## config.mk

```make
export PLATFORM = asap7
export DESIGN_NAME = hadamard_sweep_ctrl
export DESIGN_NICKNAME = d
export VERILOG_FILES = /design/src/rtl/hadamard_sweep_ctrl.sv
export SDC_FILE = /design/constraint.sdc
export NUM_CORES = 1
export LEC_CHECK = 0
export BUFFER_PORTS_ARGS = -buffer_cell BUFx2_ASAP7_75t_R
export CAP_MARGIN = 20
export CORE_AREA = 0.8 0.8 25.7 38.3
export CORNER = WC
export DETAILED_ROUTE_END_ITERATION = 16
export DIE_AREA = 0 0 26.5 39.1
export GPL_TIMING_DRIVEN = 0
export HOLD_SLACK_MARGIN = 10.0
export SETUP_SLACK_MARGIN = 40.0
export SYNTH_ARGS = -nofsm -noshare
export SYNTH_HDL_FRONTEND = slang
export SYNTH_SLANG_ARGS = --single-unit
export TNS_END_PERCENT = 10
```

## constraint.sdc

```tcl
# times in ps, capacitances in fF
create_clock -name clk -period 815 [get_ports clk]
set_input_delay 81.5 -clock clk [delete_from_list [all_inputs] [get_ports clk]]
set_output_delay 81.5 -clock clk [all_outputs]
set_load 0.5 [all_outputs]
```

## src/rtl/hadamard_sweep_ctrl.sv

```systemverilog
// Sweeps every amplitude pair of a 2^NQ state vector through an external gate unit
// over a go/done handshake and writes the results back in place.
module hadamard_sweep_ctrl #(
  parameter int unsigned NQ      = 3,
  parameter int unsigned W       = 32,
  parameter int unsigned TIMEOUT = 64
) (
  input  logic                     clk,
  input  logic                     reset,
  input  logic                     load_we,
  input  logic [NQ-1:0]            load_addr,
  input  logic [W-1:0]             load_data,
  input  logic                     start,
  input  logic [$clog2(NQ):0]      target,
  input  logic [NQ-1:0]            rd_addr,
  output logic [W-1:0]             rd_data,
  output logic                     busy,
  output logic                     finished,
  output logic                     err,
  output logic [W-1:0]             gate_up,
  output logic [W-1:0]             gate_down,
  output logic                     gate_go,
  input  logic [W-1:0]             gate_upout,
  input  logic [W-1:0]             gate_downout,
  input  logic                     gate_done,
  input  logic                     gate_running
);

  localparam int unsigned TW    = $clog2(NQ) + 1;
  localparam int unsigned DEPTH = 2 ** NQ;
  localparam int unsigned CW    = $clog2(TIMEOUT + 1);
  localparam logic [NQ-1:0] LAST_K  = NQ'(2 ** (NQ - 1) - 1);
  localparam logic [W-1:0]  ONE_AMP = W'(32'h3f80_0000);

  typedef enum logic [2:0] {
    S_IDLE,
    S_ISSUE,
    S_WAIT,
    S_WRBK,
    S_FIN
  } state_t;

  state_t        state, state_n;
  logic [NQ-1:0] k, k_n;
  logic [TW-1:0] t, t_n;
  logic [CW-1:0] cnt, cnt_n;
  logic [W-1:0]  cap_up, cap_up_n, cap_down, cap_down_n;
  logic [W-1:0]  gate_up_n, gate_down_n;
  logic          gate_go_n, busy_n, finished_n, err_n;
  logic [NQ-1:0] low_mask, i0, i1;
  logic [W-1:0]  amp [DEPTH];

  // Pair addresses: k with a zero bit inserted at the target position, and its partner.
  always_comb begin
    low_mask = (NQ'(1) << t) - NQ'(1);
    i0       = ((k & ~low_mask) << 1) | (k & low_mask);
    i1       = i0 | (NQ'(1) << t);
  end

  always_ff @(posedge clk) begin
    if (reset) begin
      state    <= S_IDLE;
      k        <= '0;
      t        <= '0;
      cnt      <= '0;
      cap_up   <= '0;
      cap_down <= '0;
      gate_up  <= '0;
      gate_down <= '0;
      gate_go  <= 1'b0;
      busy     <= 1'b0;
      finished <= 1'b0;
      err      <= 1'b0;
    end else begin
      state    <= state_n;
      k        <= k_n;
      t        <= t_n;
      cnt      <= cnt_n;
      cap_up   <= cap_up_n;
      cap_down <= cap_down_n;
      gate_up  <= gate_up_n;
      gate_down <= gate_down_n;
      gate_go  <= gate_go_n;
      busy     <= busy_n;
      finished <= finished_n;
      err      <= err_n;
    end
  end

  always_comb begin
    state_n     = state;
    k_n         = k;
    t_n         = t;
    cnt_n       = cnt;
    cap_up_n    = cap_up;
    cap_down_n  = cap_down;
    gate_up_n   = gate_up;
    gate_down_n = gate_down;
    gate_go_n   = 1'b0;
    busy_n      = busy;
    finished_n  = 1'b0;
    err_n       = 1'b0;
    case (state)
      S_IDLE: begin
        busy_n = 1'b0;
        if (start) begin
          if (target < TW'(NQ)) begin
            t_n     = target;
            k_n     = '0;
            busy_n  = 1'b1;
            state_n = S_ISSUE;
          end else begin
            err_n = 1'b1;
          end
        end
      end
      S_ISSUE: begin
        if (!gate_running) begin
          gate_up_n   = amp[i0];
          gate_down_n = amp[i1];
          gate_go_n   = 1'b1;
          cnt_n       = '0;
          state_n     = S_WAIT;
        end
      end
      S_WAIT: begin
        // A done coinciding with our own go pulse belongs to nothing we issued.
        if (gate_done && !gate_go) begin
          cap_up_n   = gate_upout;
          cap_down_n = gate_downout;
          state_n    = S_WRBK;
        end else if (cnt == CW'(TIMEOUT - 1)) begin
          err_n   = 1'b1;
          busy_n  = 1'b0;
          state_n = S_IDLE;
        end else begin
          cnt_n = cnt + CW'(1);
        end
      end
      S_WRBK: begin
        if (k == LAST_K) begin
          state_n = S_FIN;
        end else begin
          k_n     = k + NQ'(1);
          state_n = S_ISSUE;
        end
      end
      S_FIN: begin
        finished_n = 1'b1;
        busy_n     = 1'b0;
        state_n    = S_IDLE;
      end
      default: state_n = S_IDLE;
    endcase
  end

  // State vector: host loads only while idle, write-back owns it during a sweep.
  always_ff @(posedge clk) begin
    if (reset) begin
      for (int unsigned i = 0; i < DEPTH; i++) begin
        amp[i] <= (i == 0) ? ONE_AMP : '0;
      end
    end else if (state == S_IDLE && load_we) begin
      amp[load_addr] <= load_data;
    end else if (state == S_WRBK) begin
      amp[i0] <= cap_up;
      amp[i1] <= cap_down;
    end
  end

  always_ff @(posedge clk) begin
    if (reset) begin
      rd_data <= '0;
    end else begin
      rd_data <= amp[rd_addr];
    end
  end

endmodule

```

## asap7_excerpts/config.mk

```make
# Excerpt of asap7/config.mk
# The design's config.mk overrides what is set with ?=.
export DONT_USE_CELLS          = *x1p*_ASAP7* *xp*_ASAP7*
export DONT_USE_CELLS          += SDF* ICG*
export MIN_ROUTING_LAYER       ?= M2
export MIN_CLK_ROUTING_LAYER   ?= M4
export MAX_ROUTING_LAYER       ?= M7
```

## asap7_excerpts/tech.lef

```lef
# Excerpt of asap7/lef/asap7_tech_1x_201209.lef
LAYER M2
  TYPE ROUTING ;
  DIRECTION HORIZONTAL ;
  WIDTH 0.018 ;
  PITCH 0.045 0.036 ;
END M2
LAYER M3
  TYPE ROUTING ;
  DIRECTION VERTICAL ;
  PITCH 0.036 ;
  WIDTH 0.018 ;
END M3
LAYER M4
  TYPE ROUTING ;
  DIRECTION HORIZONTAL ;
  PITCH 0.048 ;
  WIDTH 0.024 ;
END M4
LAYER M5
  TYPE ROUTING ;
  DIRECTION VERTICAL ;
  PITCH 0.048 ;
  WIDTH 0.024 ;
END M5
LAYER M6
  TYPE ROUTING ;
  DIRECTION HORIZONTAL ;
  PITCH 0.064 ;
  WIDTH 0.032 ;
END M6
LAYER M7
  TYPE ROUTING ;
  DIRECTION VERTICAL ;
  PITCH 0.064 ;
  WIDTH 0.032 ;
  TYPE ROUTING ;
  DIRECTION VERTICAL ;
END M7
# Excerpt of asap7/lef/asap7sc7p5t_28_R_1x_220121a.lef
SITE asap7sc7p5t
  CLASS CORE ;
  SIZE 0.054 BY 0.270 ;
END asap7sc7p5t
```

## asap7_excerpts/setRC.tcl

```tcl
# Excerpt of asap7/setRC.tcl
# kohm/um and fF/um, for estimates until the routed wires are extracted.
set_layer_rc -layer M2 -resistance 4.62311E-02 -capacitance 1.84542E-01
set_layer_rc -layer M3 -resistance 3.63251E-02 -capacitance 1.53955E-01
set_layer_rc -layer M4 -resistance 2.03083E-02 -capacitance 1.89434E-01
set_layer_rc -layer M5 -resistance 1.93005E-02 -capacitance 1.71593E-01
set_layer_rc -layer M6 -resistance 1.18619E-02 -capacitance 1.76146E-01
set_layer_rc -layer M7 -resistance 1.25311E-02 -capacitance 1.47030E-01
set_wire_rc -signal -resistance 3.23151E-02 -capacitance 1.73323E-01
set_wire_rc -clock -resistance 5.13971E-02 -capacitance 1.44549E-01
```

## asap7_excerpts/cells.lib

```liberty
/* An excerpt, not the whole library; the values are those that the flow read. Cells: for some kinds
   of gate, the type with the most instances after synthesis of run 1. Some cells of the worst setup
   path after layout of run 1 are included. Delay tables are given for some arcs of that path, cut
   to the rows and columns near its slews and loads. Of an arc's conditions, only those that set its
   delay on the path are kept. The other tables are samples, cut to their first index points. All
   files have the units and conditions of the first. Other cells, attributes and tables are omitted.
   */
/* asap7/lib/NLDM/asap7sc7p5t_AO_RVT_SS_nldm_211120.lib.gz */
library (asap7sc7p5t_AO_RVT_SS_nldm_211120) {
  delay_model : table_lookup;
  capacitive_load_unit (1,ff);
  leakage_power_unit : "1pW";
  time_unit : "1ps";
  voltage_unit : "1V";
  input_threshold_pct_fall : 50;
  input_threshold_pct_rise : 50;
  nom_temperature : 100;
  nom_voltage : 0.63;
  output_threshold_pct_fall : 50;
  output_threshold_pct_rise : 50;
  slew_lower_threshold_pct_fall : 10;
  slew_lower_threshold_pct_rise : 10;
  slew_upper_threshold_pct_fall : 90;
  slew_upper_threshold_pct_rise : 90;
  operating_conditions (PVT_0P63V_100C) {
    process : 1;
    temperature : 100;
    voltage : 0.63;
  }
  lu_table_template (delay_template_7x7_x1) {
    variable_1 : input_net_transition;
    variable_2 : total_output_net_capacitance;
  }
  cell (AOI211x1_ASAP7_75t_R) {
    area : 0.17496;
    pin (Y) {
      direction : output;
      function : "(!A1 * !B * !C) + (!A2 * !B * !C)";
      max_capacitance : 46.08;
      timing () {
        related_pin : "B";
        timing_sense : negative_unate;
        timing_type : combinational;
        when : "(!A1 * A2 * !C)";
        cell_rise (delay_template_7x7_x1) {
          index_1 ("10, 20, 40");
          index_2 ("11.52, 23.04");
          values ( \
            "123.004, 231.976", \
            "125.471, 234.394", \
            "130.016, 239.151" \
          );
        }
      }
    }
    pin (A1) {
      direction : input;
      capacitance : 0.760731;
      rise_capacitance : 0.758134;
      fall_capacitance : 0.760731;
    }
    pin (A2) {
      direction : input;
      capacitance : 0.842862;
      rise_capacitance : 0.833361;
      fall_capacitance : 0.842862;
    }
    pin (B) {
      direction : input;
      capacitance : 0.820116;
      rise_capacitance : 0.811382;
      fall_capacitance : 0.820116;
    }
    pin (C) {
      direction : input;
      capacitance : 0.904409;
      rise_capacitance : 0.904409;
      fall_capacitance : 0.901558;
    }
  }
}
/* asap7/lib/NLDM/asap7sc7p5t_INVBUF_RVT_SS_nldm_220122.lib.gz */
library (asap7sc7p5t_INVBUF_RVT_SS_nldm_211120) {
  lu_table_template (delay_template_7x7_x1) {
    variable_1 : input_net_transition;
    variable_2 : total_output_net_capacitance;
  }
  cell (BUFx2_ASAP7_75t_R) {
    area : 0.0729;
    leakage_power () {
      value : 1885.9;
    }
    pin (Y) {
      direction : output;
      function : "A";
      max_capacitance : 92.16;
    }
    pin (A) {
      direction : input;
      capacitance : 0.5065;
      rise_capacitance : 0.5065;
      fall_capacitance : 0.506375;
    }
  }
  cell (BUFx6f_ASAP7_75t_R) {
    area : 0.1458;
    pin (Y) {
      direction : output;
      function : "A";
      max_capacitance : 184.32;
      timing () {
        related_pin : "A";
        timing_sense : positive_unate;
        timing_type : combinational;
        cell_fall (delay_template_7x7_x1) {
          index_1 ("10, 20");
          index_2 ("2.88, 5.76, 11.52");
          values ( \
            "25.3251, 28.6431, 34.2268", \
            "28.8082, 32.1925, 37.8381" \
          );
        }
      }
    }
    pin (A) {
      direction : input;
      capacitance : 1.11924;
      rise_capacitance : 1.11924;
      fall_capacitance : 1.11802;
    }
  }
  cell (INVx1_ASAP7_75t_R) {
    area : 0.04374;
    leakage_power () {
      value : 707.158;
    }
    pin (Y) {
      direction : output;
      function : "!A";
      max_capacitance : 46.08;
    }
    pin (A) {
      direction : input;
      capacitance : 0.578766;
      rise_capacitance : 0.578766;
      fall_capacitance : 0.578112;
    }
  }
}
/* asap7/lib/NLDM/asap7sc7p5t_OA_RVT_SS_nldm_211120.lib.gz */
library (asap7sc7p5t_OA_RVT_SS_nldm_211120) {
  cell (OA211x2_ASAP7_75t_R) {
    area : 0.11664;
    leakage_power () {
      value : 2244.72;
    }
    pin (Y) {
      direction : output;
      function : "(A1 * B * C) + (A2 * B * C)";
      max_capacitance : 92.16;
    }
    pin (A1) {
      direction : input;
      capacitance : 0.452518;
      rise_capacitance : 0.450054;
      fall_capacitance : 0.452518;
    }
    pin (A2) {
      direction : input;
      capacitance : 0.481403;
      rise_capacitance : 0.481403;
      fall_capacitance : 0.480953;
    }
    pin (B) {
      direction : input;
      capacitance : 0.364942;
      rise_capacitance : 0.364942;
      fall_capacitance : 0.359935;
    }
    pin (C) {
      direction : input;
      capacitance : 0.375156;
      rise_capacitance : 0.375156;
      fall_capacitance : 0.368269;
    }
  }
}
/* asap7/lib/NLDM/asap7sc7p5t_SEQ_RVT_SS_nldm_220123.lib */
library (asap7sc7p5t_SEQ_RVT_SS_nldm_220123) {
  lu_table_template (delay_template_7x7) {
    variable_1 : input_net_transition;
    variable_2 : total_output_net_capacitance;
  }
  power_lut_template (passive_power_template_7x1) {
    variable_1 : input_transition_time;
  }
  cell (DFFHQNx1_ASAP7_75t_R) {
    area : 0.2916;
    leakage_power () {
      value : 3148.24;
    }
    pin (QN) {
      direction : output;
      function : "IQN";
      max_capacitance : 46.08;
      timing () {
        related_pin : "CLK";
        timing_sense : non_unate;
        timing_type : rising_edge;
        cell_fall (delay_template_7x7) {
          index_1 ("10, 20, 40");
          index_2 ("2.88, 5.76");
          values ( \
            "92.1511, 111.196", \
            "95.7604, 114.813", \
            "102.591, 121.647" \
          );
        }
      }
    }
    pin (CLK) {
      direction : input;
      capacitance : 0.446638;
      rise_capacitance : 0.446567;
      fall_capacitance : 0.446638;
      internal_power () {
        when : "(!D * !QN)";
        fall_power (passive_power_template_7x1) {
          index_1 ("5, 10, 20");
          values ( \
            "0.451302, 0.449199, 0.445102" \
          );
        }
      }
    }
    pin (D) {
      direction : input;
      capacitance : 0.524726;
      rise_capacitance : 0.524726;
      fall_capacitance : 0.518657;
    }
    ff (IQN,IQNN) {
      clocked_on : "CLK";
      next_state : "!D";
    }
  }
}
/* asap7/lib/NLDM/asap7sc7p5t_SIMPLE_RVT_SS_nldm_211120.lib.gz */
library (asap7sc7p5t_SIMPLE_RVT_SS_nldm_211120) {
  lu_table_template (delay_template_7x7_x1) {
    variable_1 : input_net_transition;
    variable_2 : total_output_net_capacitance;
  }
  cell (OR2x2_ASAP7_75t_R) {
    area : 0.08748;
    pin (Y) {
      direction : output;
      function : "(A) + (B)";
      max_capacitance : 92.16;
      timing () {
        related_pin : "A";
        timing_sense : positive_unate;
        timing_type : combinational;
        cell_fall (delay_template_7x7_x1) {
          index_1 ("20, 40, 80");
          index_2 ("1.44, 2.88");
          values ( \
            "39.4118, 44.6492", \
            "44.2834, 49.4875", \
            "52.104, 57.5934" \
          );
        }
      }
    }
    pin (A) {
      direction : input;
      capacitance : 0.473034;
      rise_capacitance : 0.464643;
      fall_capacitance : 0.473034;
    }
    pin (B) {
      direction : input;
      capacitance : 0.486821;
      rise_capacitance : 0.486821;
      fall_capacitance : 0.485815;
    }
  }
}
```

---- Yosys cells after proc, flatten, opt, wreduce, memory -nomap -nowiden ----
Memories as Yosys holds them, arrays and structs flattened. A register that Yosys moved wholly into a read port is not among the register bits.
Index checks and enable logic that the tools add are counted.
cells by class
  mux-type cells .......................... 45
  div/mod/pow operators ................... 0
  add/subtract/negate cells ............... 3
  $mul .................................... 0
  bitwise logic cells ..................... 7
  order comparisons ....................... 1
  reduce and logical (&&, ||, !) cells .... 18
  equality and inequality tests ........... 14
  shift-type cells ........................ 1
operators with widths
  kind                                                                          number
  32-bit 2-to-1 mux                                                             3
  32-bit OR reduction                                                           3
  3-bit 2-to-1 mux                                                              12
  1-bit 2-to-1 mux                                                              22
  7-bit 2-to-1 mux                                                              3
  2-bit inequality test, second input constant                                  7
  7-bit case mux with 2 select lines                                            1
  3-bit case mux with 4 select lines                                            1
  4-bit AND reduction                                                           3
  3-bit by 2-bit equality test with 1-bit output, second input constant         3
  7-bit by 1-bit adder with 7-bit output, second input constant                 1
  7-bit by 6-bit equality test with 1-bit output, second input constant         1
  3-bit OR                                                                      2
  3-bit case mux with 2 select lines                                            1
  3-bit AND reduction                                                           2
  2-bit AND reduction                                                           2
  2-bit nonzero test                                                            2
  3-bit by 1-bit adder with 3-bit output, second input constant                 1
  3-bit bitwise AND                                                             1
  3-bit by 1-bit equality test with 1-bit output, second input constant         1
  3-bit equality test, second input constant                                    1
  3-bit zero test                                                               1
  3-bit by 2-bit less-than comparator with 1-bit output, second input constant  1
  3-bit inequality test, second input constant                                  1
  other kinds (11)                                                              13
storage, ports and cells
  logic and storage cells ................. 100
  bits in writable memories ............... 256
  input port bits ......................... 111
  flip-flop bits (word level) ............. 84
  output and inout port bits .............. 100
  bits in read-only memories .............. 0
  memories ................................ 1
  bits in latches ......................... 0
memories
  name  depth  bits a word  rd ports  clocked after Yosys merged registers in  wr ports  line  text
  amp   8      32           3         3                                        8         51    logic [W-1:0] amp [DEPTH];

---- Longest topological paths before layout ----
Gate-level depths: netlist of run 1.
  depth after elaboration ................. 8
  depth in mapped cells ................... 10
  depth with buffers taken out ............ 6

---- Worst setup path after synthesis of run 1 ----
Ideal clock, no wire load.
  path type ............................... register to register
  start ................................... register state[1]
  end ..................................... memory amp[3][3]
  clock period less this slack ............ 520.1 ps
  data arrival time ....................... 490.2 ps
  stages on the path, launching flop included .. 11
  slack ................................... 294.9 ps
  setup time .............................. 29.9 ps
  data required time ...................... 785.1 ps
  path buffers ............................ 4
  path through ............................ DFFHQNx1 > OR2x2 > BUFx6f > OR3x1 > BUFx3 > BUFx3 > BUFx3 > NOR2x1 > AO21x1 > AND3x1 > AO221x1
RTL lines
  element                 line  text
  start, declared         43    state_t state, state_n;
  start signal, assigned  75    state <= state_n;
  end, declared           51

---- Cells and area after synthesis of run 1, for the excerpt's cell types ----
cells by type
  cell              number  area (µm²)
  DFFHQNx1          436     127.138
  INVx1             382     16.709
  BUFx2             374     27.265
  OA211x2           323     37.675
  OR2x2             23      2.012
  BUFx6f            8       1.166
  AOI211x1          6       1.050
  other types (27)  1659    173.298
  all cells         3211    386.312

---- Worst setup path after layout of run 1, arc by arc ----
Loads are pin plus wire capacitance. Wire resistance can move a delay away from a plain table lookup.
start of the path
  path type ............................... register to register
  clock arrival at the launching flip-flop .. 144.9 ps
arc by arc
  cell      timing arc  edge in and out  input wire delay (ps)  input transition (ps)  fanout  load capacitance (fF)  arc delay (ps)  output arrival (ps)
  DFFHQNx1  CLK->QN     rise->fall       0.0                    24.5                   6       4.94                   110.6           255.6
  OR2x2     A->Y        fall->fall       0.7                    77.7                   1       1.18                   50.6            306.9
  BUFx6f    A->Y        fall->fall       0.1                    17.8                   5       4.89                   30.3            337.2
  OR3x1     C->Y        fall->fall       0.2                    15.9                   1       0.66                   45.0            382.4
  BUFx3     A->Y        fall->fall       0.1                    19.4                   7       5.07                   37.3            419.8
  AOI211x1  B->Y        fall->rise       0.6                    25.2                   10      13.34                  141.5           561.9
  BUFx2     A->Y        rise->rise       2.8                    305.0                  10      10.34                  109.1           673.8
  BUFx2     A->Y        rise->rise       1.2                    86.1                   10      10.22                  74.3            749.4
  AO221x1   A2->Y       rise->rise       8.0                    88.3                   1       0.71                   57.4            814.7
at the end point
  data arrival time ....................... 814.8 ps
  data required time ...................... 930.7 ps
  slack ................................... 116.0 ps

==> results.md, run 1 <==
- Ys async rst share: 0%
- Commonest register cell after synthesis: DFFHQNx1
- Initial Utilization: 41.7%
- Setup crit start kind: register
- Number of synthesis warnings: 1
- H-tree depth: 1
- Resized Gates After CTS: 0
- Cells after Synth: 3,211
- Final Slew Violations: 0
- Global-route wire length before repair: 21,900 um
- Worst Path Max Fanout: 10
- GRT Resource Usage Total: 18.7%
- Mapped Nets: 3,322
- Final WL: between 15,000 and 20,000 um
- Max-cap violations: 0
- M2 global-route usage: 36.6%
- Maximum clock rate: around 1400 MHz
- Clk buf depth: 3
- Reg clk slew, reported paths: 26 ps
- CTS root buffer: BUFx8
- DRC violations left: 0
- Synth-to-Final Area Change: 10.1%
- Pwr per Cell Area: 3860 nW/um2
- Wl on M2: 4990 um
- M4 wire len: 2450 um
- Die Width: 26.5 um
- M3 usage: between 30% and 40%
- Clock Latency Late Sink: 148 ps
- HP Class: input pin to register
- ANT cells: 0
- Final setup viols: 0
- Post-route ant nets: 0
- Detailed Routing Iterations Pass 1: 5
- Initial DRC count: 1,165
- Critical path class: register to register
- Type of destination of the critical path: register
- Final #Nets: 3,621
- Most frequent cells in the layout: 647 x BUFx2, 436 x DFFHQNx1, 382 x INVx1, 323 x OA211x2, 284 x NAND2x1
- Status: finished, final reports clean
- Final hold violation count: 0
- Worst Max-Slew Pin Slew: 305 ps
- Busiest metal layer after global routing: M3
- Sequential element share of the synthesized area: 32.9%
- Clock sink count: 436
- Internal power: 1.07 mW
- Arrival @ worst endpoint: 815 ps
- Largest net degree at the start of global routing: 24
- Post-Syn Area: slightly below 400 um2
- Post-CTS Setup Bufs: 0
- Final worst-path cycle share: 85.8%
- Sw frac: 34.2%
- Sequential cell area: 127 um2
- DR WL/cell: 4.45 um
- Vias in the first global route: 30,100
- Multi-input logic area: 213 um2
- Max IR drop VDD: 2.04 mV
- Rows: approximately 140
- Final Critical Period: 699 ps
- GPL Wtd Cong: around 0.69
- Vias/cell: 9.58
- Avg Cell Area, Syn: ~0.12 um2
- GR Overflow Total: 0
- Via count: 36,400
- Hold_ws: 16.0 ps
- Die ar.: 1040 um2
- Seq pwr share: 39.5%
- Setup TNS: 0 ps
- Fill cell count: 5,084
- Combinational share of power: 35.2%
- Grt M4 use: 6.80%
- Commonest non-fill, non-tap cell in the layout: BUFx2
- Hpwl dp: between 10,000 and 15,000 um
- Power share of the clock group: 25.3%
- Routed wl M3: 8120 um
- Ports: 211
- Net Sw Power: 0.561 mW
- Share of layout cells above drive strength 1: 37.0%
- Distinct cells, synth: 34
- Die height: roughly 40 um
- Clk_skew: ~16 ps
- CTS tree: done
- Inserted Clock Buffers: 25
- Leakage power: 5720 nW
- RSZ-0062 raised after global routing: false
- Req. time, crit path: approximately 930 ps
- IO Port Bufs: 209
- Rel. slew slack: 4.61%
- CORE AREA: approximately 930 um2
- Seq cells post-synth: about 440
power by group through the flow:
| stage | Clock [mW] | Sequential (mW) | Combinational (mW) |
|---|---|---|---|
| floorplan | 0 | 0.655 | 0.416 |
| finish | 0.415 | 0.649 | 0.578 |
| detailed placement | 0 | 0.666 | 0.557 |
| global route | 0.424 | 0.651 | 0.586 |
| global placement | 0 | 0.666 | 0.557 |
| CTS | 0.410 | 0.648 | 0.562 |
path summary, 6_finish.rpt:
path	from	end	slack [ps]	cells after the start
max	state[1]	amp[3][11]	116	8
min	gate_downout[19]	cap_down[19]	16	3
max reg2reg	state[1]	amp[3][11]	116	8
min reg2reg	cap_down[2]	amp[1][2]	86	1
logic make-up after synthesis:
family / Yosys count / share of synthesized area, %
XOR/XNOR: 1 / 0.0415
AND/OR/NAND/NOR: 981 / 22.5
flip-flops: 436 / 32.9
buffers and inverters: 774 / 11.9
AO/OA/AOI/OAI: 1019 / 32.7
cells in the mapped netlist, types with 5 or more instances:
master	count	area [um2]
OR3x1	187	16.4
AOI21x1	38	4.43
AO21x1	235	20.6
AND2x2	46	4.02
OR2x2	23	2.01
DFFHQNx1	436	127
NAND2x1	284	24.8
AO221x1	139	20.3
BUFx3	9	0.787
INVx1	382	16.7
OA21x2	84	8.57
AND4x1	35	3.57
BUFx6f	8	1.17
AOI211x1	6	1.05
OA222x2	32	5.60
AO222x2	82	14.3
NOR2x1	136	11.9
OA31x2	5	1.09
AND3x1	258	22.6
OA211x2	323	37.7
BUFx2	374	27.3
AOI22x1	33	4.81
AOI221x1	30	6.12
per-stage QoR:
stage / power, mW / std cells / utilization [%] / setup WS [ps] / cell area [um2]
finish: 1.64 / 3804 / 46.0 / 116 / 425
global route: 1.66 / 3804 / 46.0 / 119 / 425
detailed placement: 1.22 / 3696 / 44.3 / 148 / 410
floorplan: 1.07 / 3211 / - / 295 / 386
CTS: 1.62 / 3803 / 46.0 / 135 / 425
global placement: 1.22 / 3696 / 44.3 / 148 / 410
sequential cells by signal (all words and copies together) (netlist names):
register and count:
cnt 7, gate_down 32, amp 256, cap_up 32, rd_data 32, finished 1
cap_down 32, state 3, t 3, err 1, k 3, gate_up 32
gate_go 1, busy 1
metal layers:
| metal | up-vias | share of wire (%) |
|---|---|---|
| M7 | - | 0.17 |
| M2 | 19800 | 30 |
| M4 | 705 | 15 |
| M6 | 8 | 0.18 |
| M3 | 3819 | 48 |
| M1 | 12100 | - |
| M5 | 40 | 7.6 |
critical path, cell delays in order, from the launching register on:
cell and delay, ps:
DFFHQNx1 111, OR2x2 51, BUFx6f 30, OR3x1 45, BUFx3 37, AOI211x1 142, BUFx2 109, BUFx2 74
AO221x1 57
timing repair:
action                                  in CTS  in global routing
hold buffers                                62                  1
endpoints found under the setup margin       0                  0
endpoints found under the hold margin       62                  1
area by class of cell:
cell class / instances / area share, %
plain buffers: 391 / 6.87
clock buffers: 40 / 2.55
clock inverters: 5 / 0.106
inverters: 383 / 3.94
multi-input cells: 2001 / 50.1
flip-flops and latches: 436 / 29.9
well taps: 276 / 1.89
repair buffers: 272 / 4.66
No activity file was read; power rests on OpenSTA's default activity.
==> inputs of run 2 (changes only) <==
--- a/config.mk
+++ b/config.mk
@@ -6,13 +6,13 @@
 export NUM_CORES = 1
 export LEC_CHECK = 0
 export BUFFER_PORTS_ARGS = -buffer_cell BUFx2_ASAP7_75t_R
-export CAP_MARGIN = 20
 export CORE_AREA = 0.8 0.8 25.7 38.3
 export CORNER = WC
 export DETAILED_ROUTE_END_ITERATION = 16
 export DIE_AREA = 0 0 26.5 39.1
 export GPL_TIMING_DRIVEN = 0
 export HOLD_SLACK_MARGIN = 10.0
+export REMOVE_ABC_BUFFERS = 1
 export SETUP_SLACK_MARGIN = 40.0
 export SYNTH_ARGS = -nofsm -noshare
 export SYNTH_HDL_FRONTEND = slang
==> constraint.sdc (replaced) <==
# times in ps, capacitances in fF
create_clock -name clk -period 815 [get_ports clk]
set_input_delay 81.5 -clock clk [delete_from_list [all_inputs] [get_ports clk]]
set_output_delay 81.5 -clock clk [all_outputs]
set_load 2 [all_outputs]
==> run 2 against run 1 <==
The flow now finishes with violations (slew limit). Power down 0.64%. Sequential power about the same. Routed wire length down 20%. Clock power down 4%. Non-clock buffer count down 92. Clock skew about the same. Register-to-register slack worse by 77 ps. Cell area up 4.0%. Setup slack worse by 94 ps. Final cell count down 2.3%. Clock-buffer cell count down 3.
==> results.md, run 2 (same netlist as run 1, synthesis figures left out) <==
- Status: finished, violations left
- Failing checks: slew limit
- Global-route wire length before repair: 18,900 um (-14%)
- Rows: 138 (unchanged)
- Type of destination of the critical path: register
- WP buf/inv: 8 (+4)
- Grt M4 use: 3.71% (-3.1 points)
- Most frequent CP cell: BUFx24
- DR WL/cell: 3.62 um (-19%)
- Reg clk slew, reported paths: 28 ps (+2 ps)
- CTS root buffer: BUFx8
- Vias/cell: 9.32 (-2.7%)
- IO Port Bufs: 210 (+0.48%)
- Post-route ant nets: 0 (unchanged)
- Pre-CTS setup slack: -187 ps (-335 ps)
- M2 global-route usage: 32.3% (-4.3 points)
- M4 wire len: 1830 um (-25%)
- Commonest non-fill, non-tap cell in the layout: DFFHQNx1
- H-tree depth: 1 (unchanged)
- Setup TNS: 0 ps (unchanged)
- GPL Wtd Cong: 0.567 (-18%)
- CORE AREA: 926 um2 (unchanged)
- Final Critical Period: 793 ps (+94.1 ps)
- CP max-delay cell: OA211x2
- Clk_skew: 15.7 ps (+0.0460 ps)
- Hpwl dp: 9070 um (-26%)
- Vias in the first global route: 30,300 (+0.71%)
- Maximum clock rate: 1260 MHz (-12%)
- Final WL: 13,500 um (-20%)
- Arrival @ worst endpoint: 903 ps (+88 ps)
- Clk buf depth: 3 (unchanged)
- CTS tree: done
- Detailed Routing Iterations Pass 1: 5 (unchanged)
- Final worst-path cycle share: 97.3% (+12 points)
- Min setup slack post-route: 21.8 ps (-94.1 ps)
- Critical path class: input pin to register
- Inserted Clock Buffers: 26 (+4.0%)
- Clock Latency Late Sink: 147 ps (about the same)
- GRT Resource Usage Total: 14.9% (-3.8 points)
- Max-cap violations: 0 (unchanged)
- Final setup viols: 0 (unchanged)
- GR Overflow Total: 0 (unchanged)
- Largest register by flop count: amp
- Cell Chain, Critical Path: BUFx2 > BUFx8 > BUFx24 > BUFx24 > INVx4 > BUFx16f > OA211x2 > OA21x2 > AND2x2 > BUFx6f > BUFx12 > OR3x1 > AOI22x1
- Largest net degree at the start of global routing: 69 (+190%)
- Busiest metal layer after global routing: M3
- Post-place instance area: 417 um2 (+1.9%)
- Final #Nets: 3,534 (-2.4%)
- Share of layout cells above drive strength 1: 36.1% (-0.95 points)
- Die ar.: 1040 um2 (unchanged)
- R2r setup slk: 39 ps (-77 ps)
- Final Slew Violations: 34 (+34)
- HP Class: input pin to register
- DRC violations left: 0 (unchanged)
- M3 usage: 32.5% (-6.2 points)
- Worst Path Max Fanout: 52 (+42)
- Die Width: 26.5 um (unchanged)
- ANT cells: 0 (unchanged)
- RSZ-0062 raised after global routing: false
- Synth-to-Final Area Change: 14.6%
- Final core utilization: 47.8% (+1.8 points)
- Via count: 34,600 (-4.9%)
- Wl on M2: 4300 um (-14%)
- Final Cell Area: 443 um2 (+4.0%)
- Ports: 211 (unchanged)
- Die height: 39.1 um (unchanged)
- Routed wl M3: 6820 um (-16%)
- Initial DRC count: 1,027 (-12%)
- Worst Max-Slew Pin Slew: 333 ps (+27.8 ps)
- Initial Utilization: 41.7% (unchanged)
- Pwr per Cell Area: 3690 nW/um2 (-4.5%)
- Max IR drop VDD: 1.77 mV (-13%)
- Most frequent cells in the layout: 432 x DFFHQNx1, 378 x INVx1, 351 x BUFx2, 326 x OA211x2, 283 x NAND2x1
- Final hold violation count: 0 (unchanged)
- Req. time, crit path: 924 ps (-6 ps)
- Delay-heaviest family, CP: buffers and inverters
- Setup crit start kind: input pin
- Leakage power: 6450 nW (+13%)
- Rel. slew slack: -4.08% (-8.7 points)
- Max FFs per register: 256 (unchanged)
- Clock sink count: 436 (unchanged)
- Largest stage delay on the critical path: 114 ps (-27 ps)
-- run 2: cell types whose count changed in the layout (fill, tap and decap cells not counted), sizes merged --
cell	delta
BUF	-95
CKINVDC	+2
OA211	+3
AO31	+1
INV	+2
-- run 2: path summary, 6_finish.rpt --
kind	cells past startpoint	startpoint	to
worst max-delay path	13	reset	amp[1][28]
worst min-delay path	3	reset	gate_down[26]
worst max register to register	14	k[0]	amp[7][10]
worst min register to register	1	cap_down[16]	amp[1][16]
-- run 2: layout make-up --
type / count / area (um2)
clock buffers: 37 / 9.93
clock inverters: 9 / 1.39
fillers: 4573 / 483
inverters: 383 / 16.9
multi-input cells: 2005 / 215
flip-flops and latches: 436 / 127
well taps: 276 / 8.05
repair buffers: 571 / 63.9
-- run 2: stage by stage --
step | power [mW] | std cells | hold WS, ps
floorplan | 1.08 | 2820 | 72.8
global placement | 1.25 | 3306 | 87.2
detailed placement | 1.22 | 3516 | 85.5
CTS | 1.62 | 3705 | 10.1
global route | 1.66 | 3717 | 11.3
finish | 1.63 | 3717 | 15.0
-- run 2: repair_timing --
| action | CTS | global route |
|---|---|---|
| setup buffers | 14 | 9 |
| pin swaps | 9 | 1 |
| gates resized for setup | 21 | 9 |
| endpoints found under the hold margin | 75 | 2 |
| cloned | 4 | 1 |
| endpoints found under the setup margin | 313 | 169 |
| hold buffers | 125 | 2 |
-- run 2: worst reg2reg max path, stage delays in order, from the launching register on --
cell and delay, ps:
DFFHQNx3 116, BUFx16f 47, BUFx16f 42, BUFx16f 40
BUFx16f 57, INVx5 19, BUFx12 45, AND5x2 77
AO32x1 60, BUFx3 37, AND3x4 44, NOR3x2 27
BUFx6f 46, BUFx6f 37, AO222x2 64
-- run 2: power by group --
part / internal, mW / total (mW) / switching, mW
clock: 0.207 / 0.399 / 0.192
combinational: 0.291 / 0.583 / 0.287
sequential: 0.594 / 0.650 / 0.0548
-- run 2: routing by layer --
layer / vias to the layer above / part of all wire, %
M6: 0 / 0.045
M4: 425 / 14
M7: - / 0
M2: 19000 / 32
M5: 4 / 3.6
M1: 11900 / -
M3: 3325 / 51
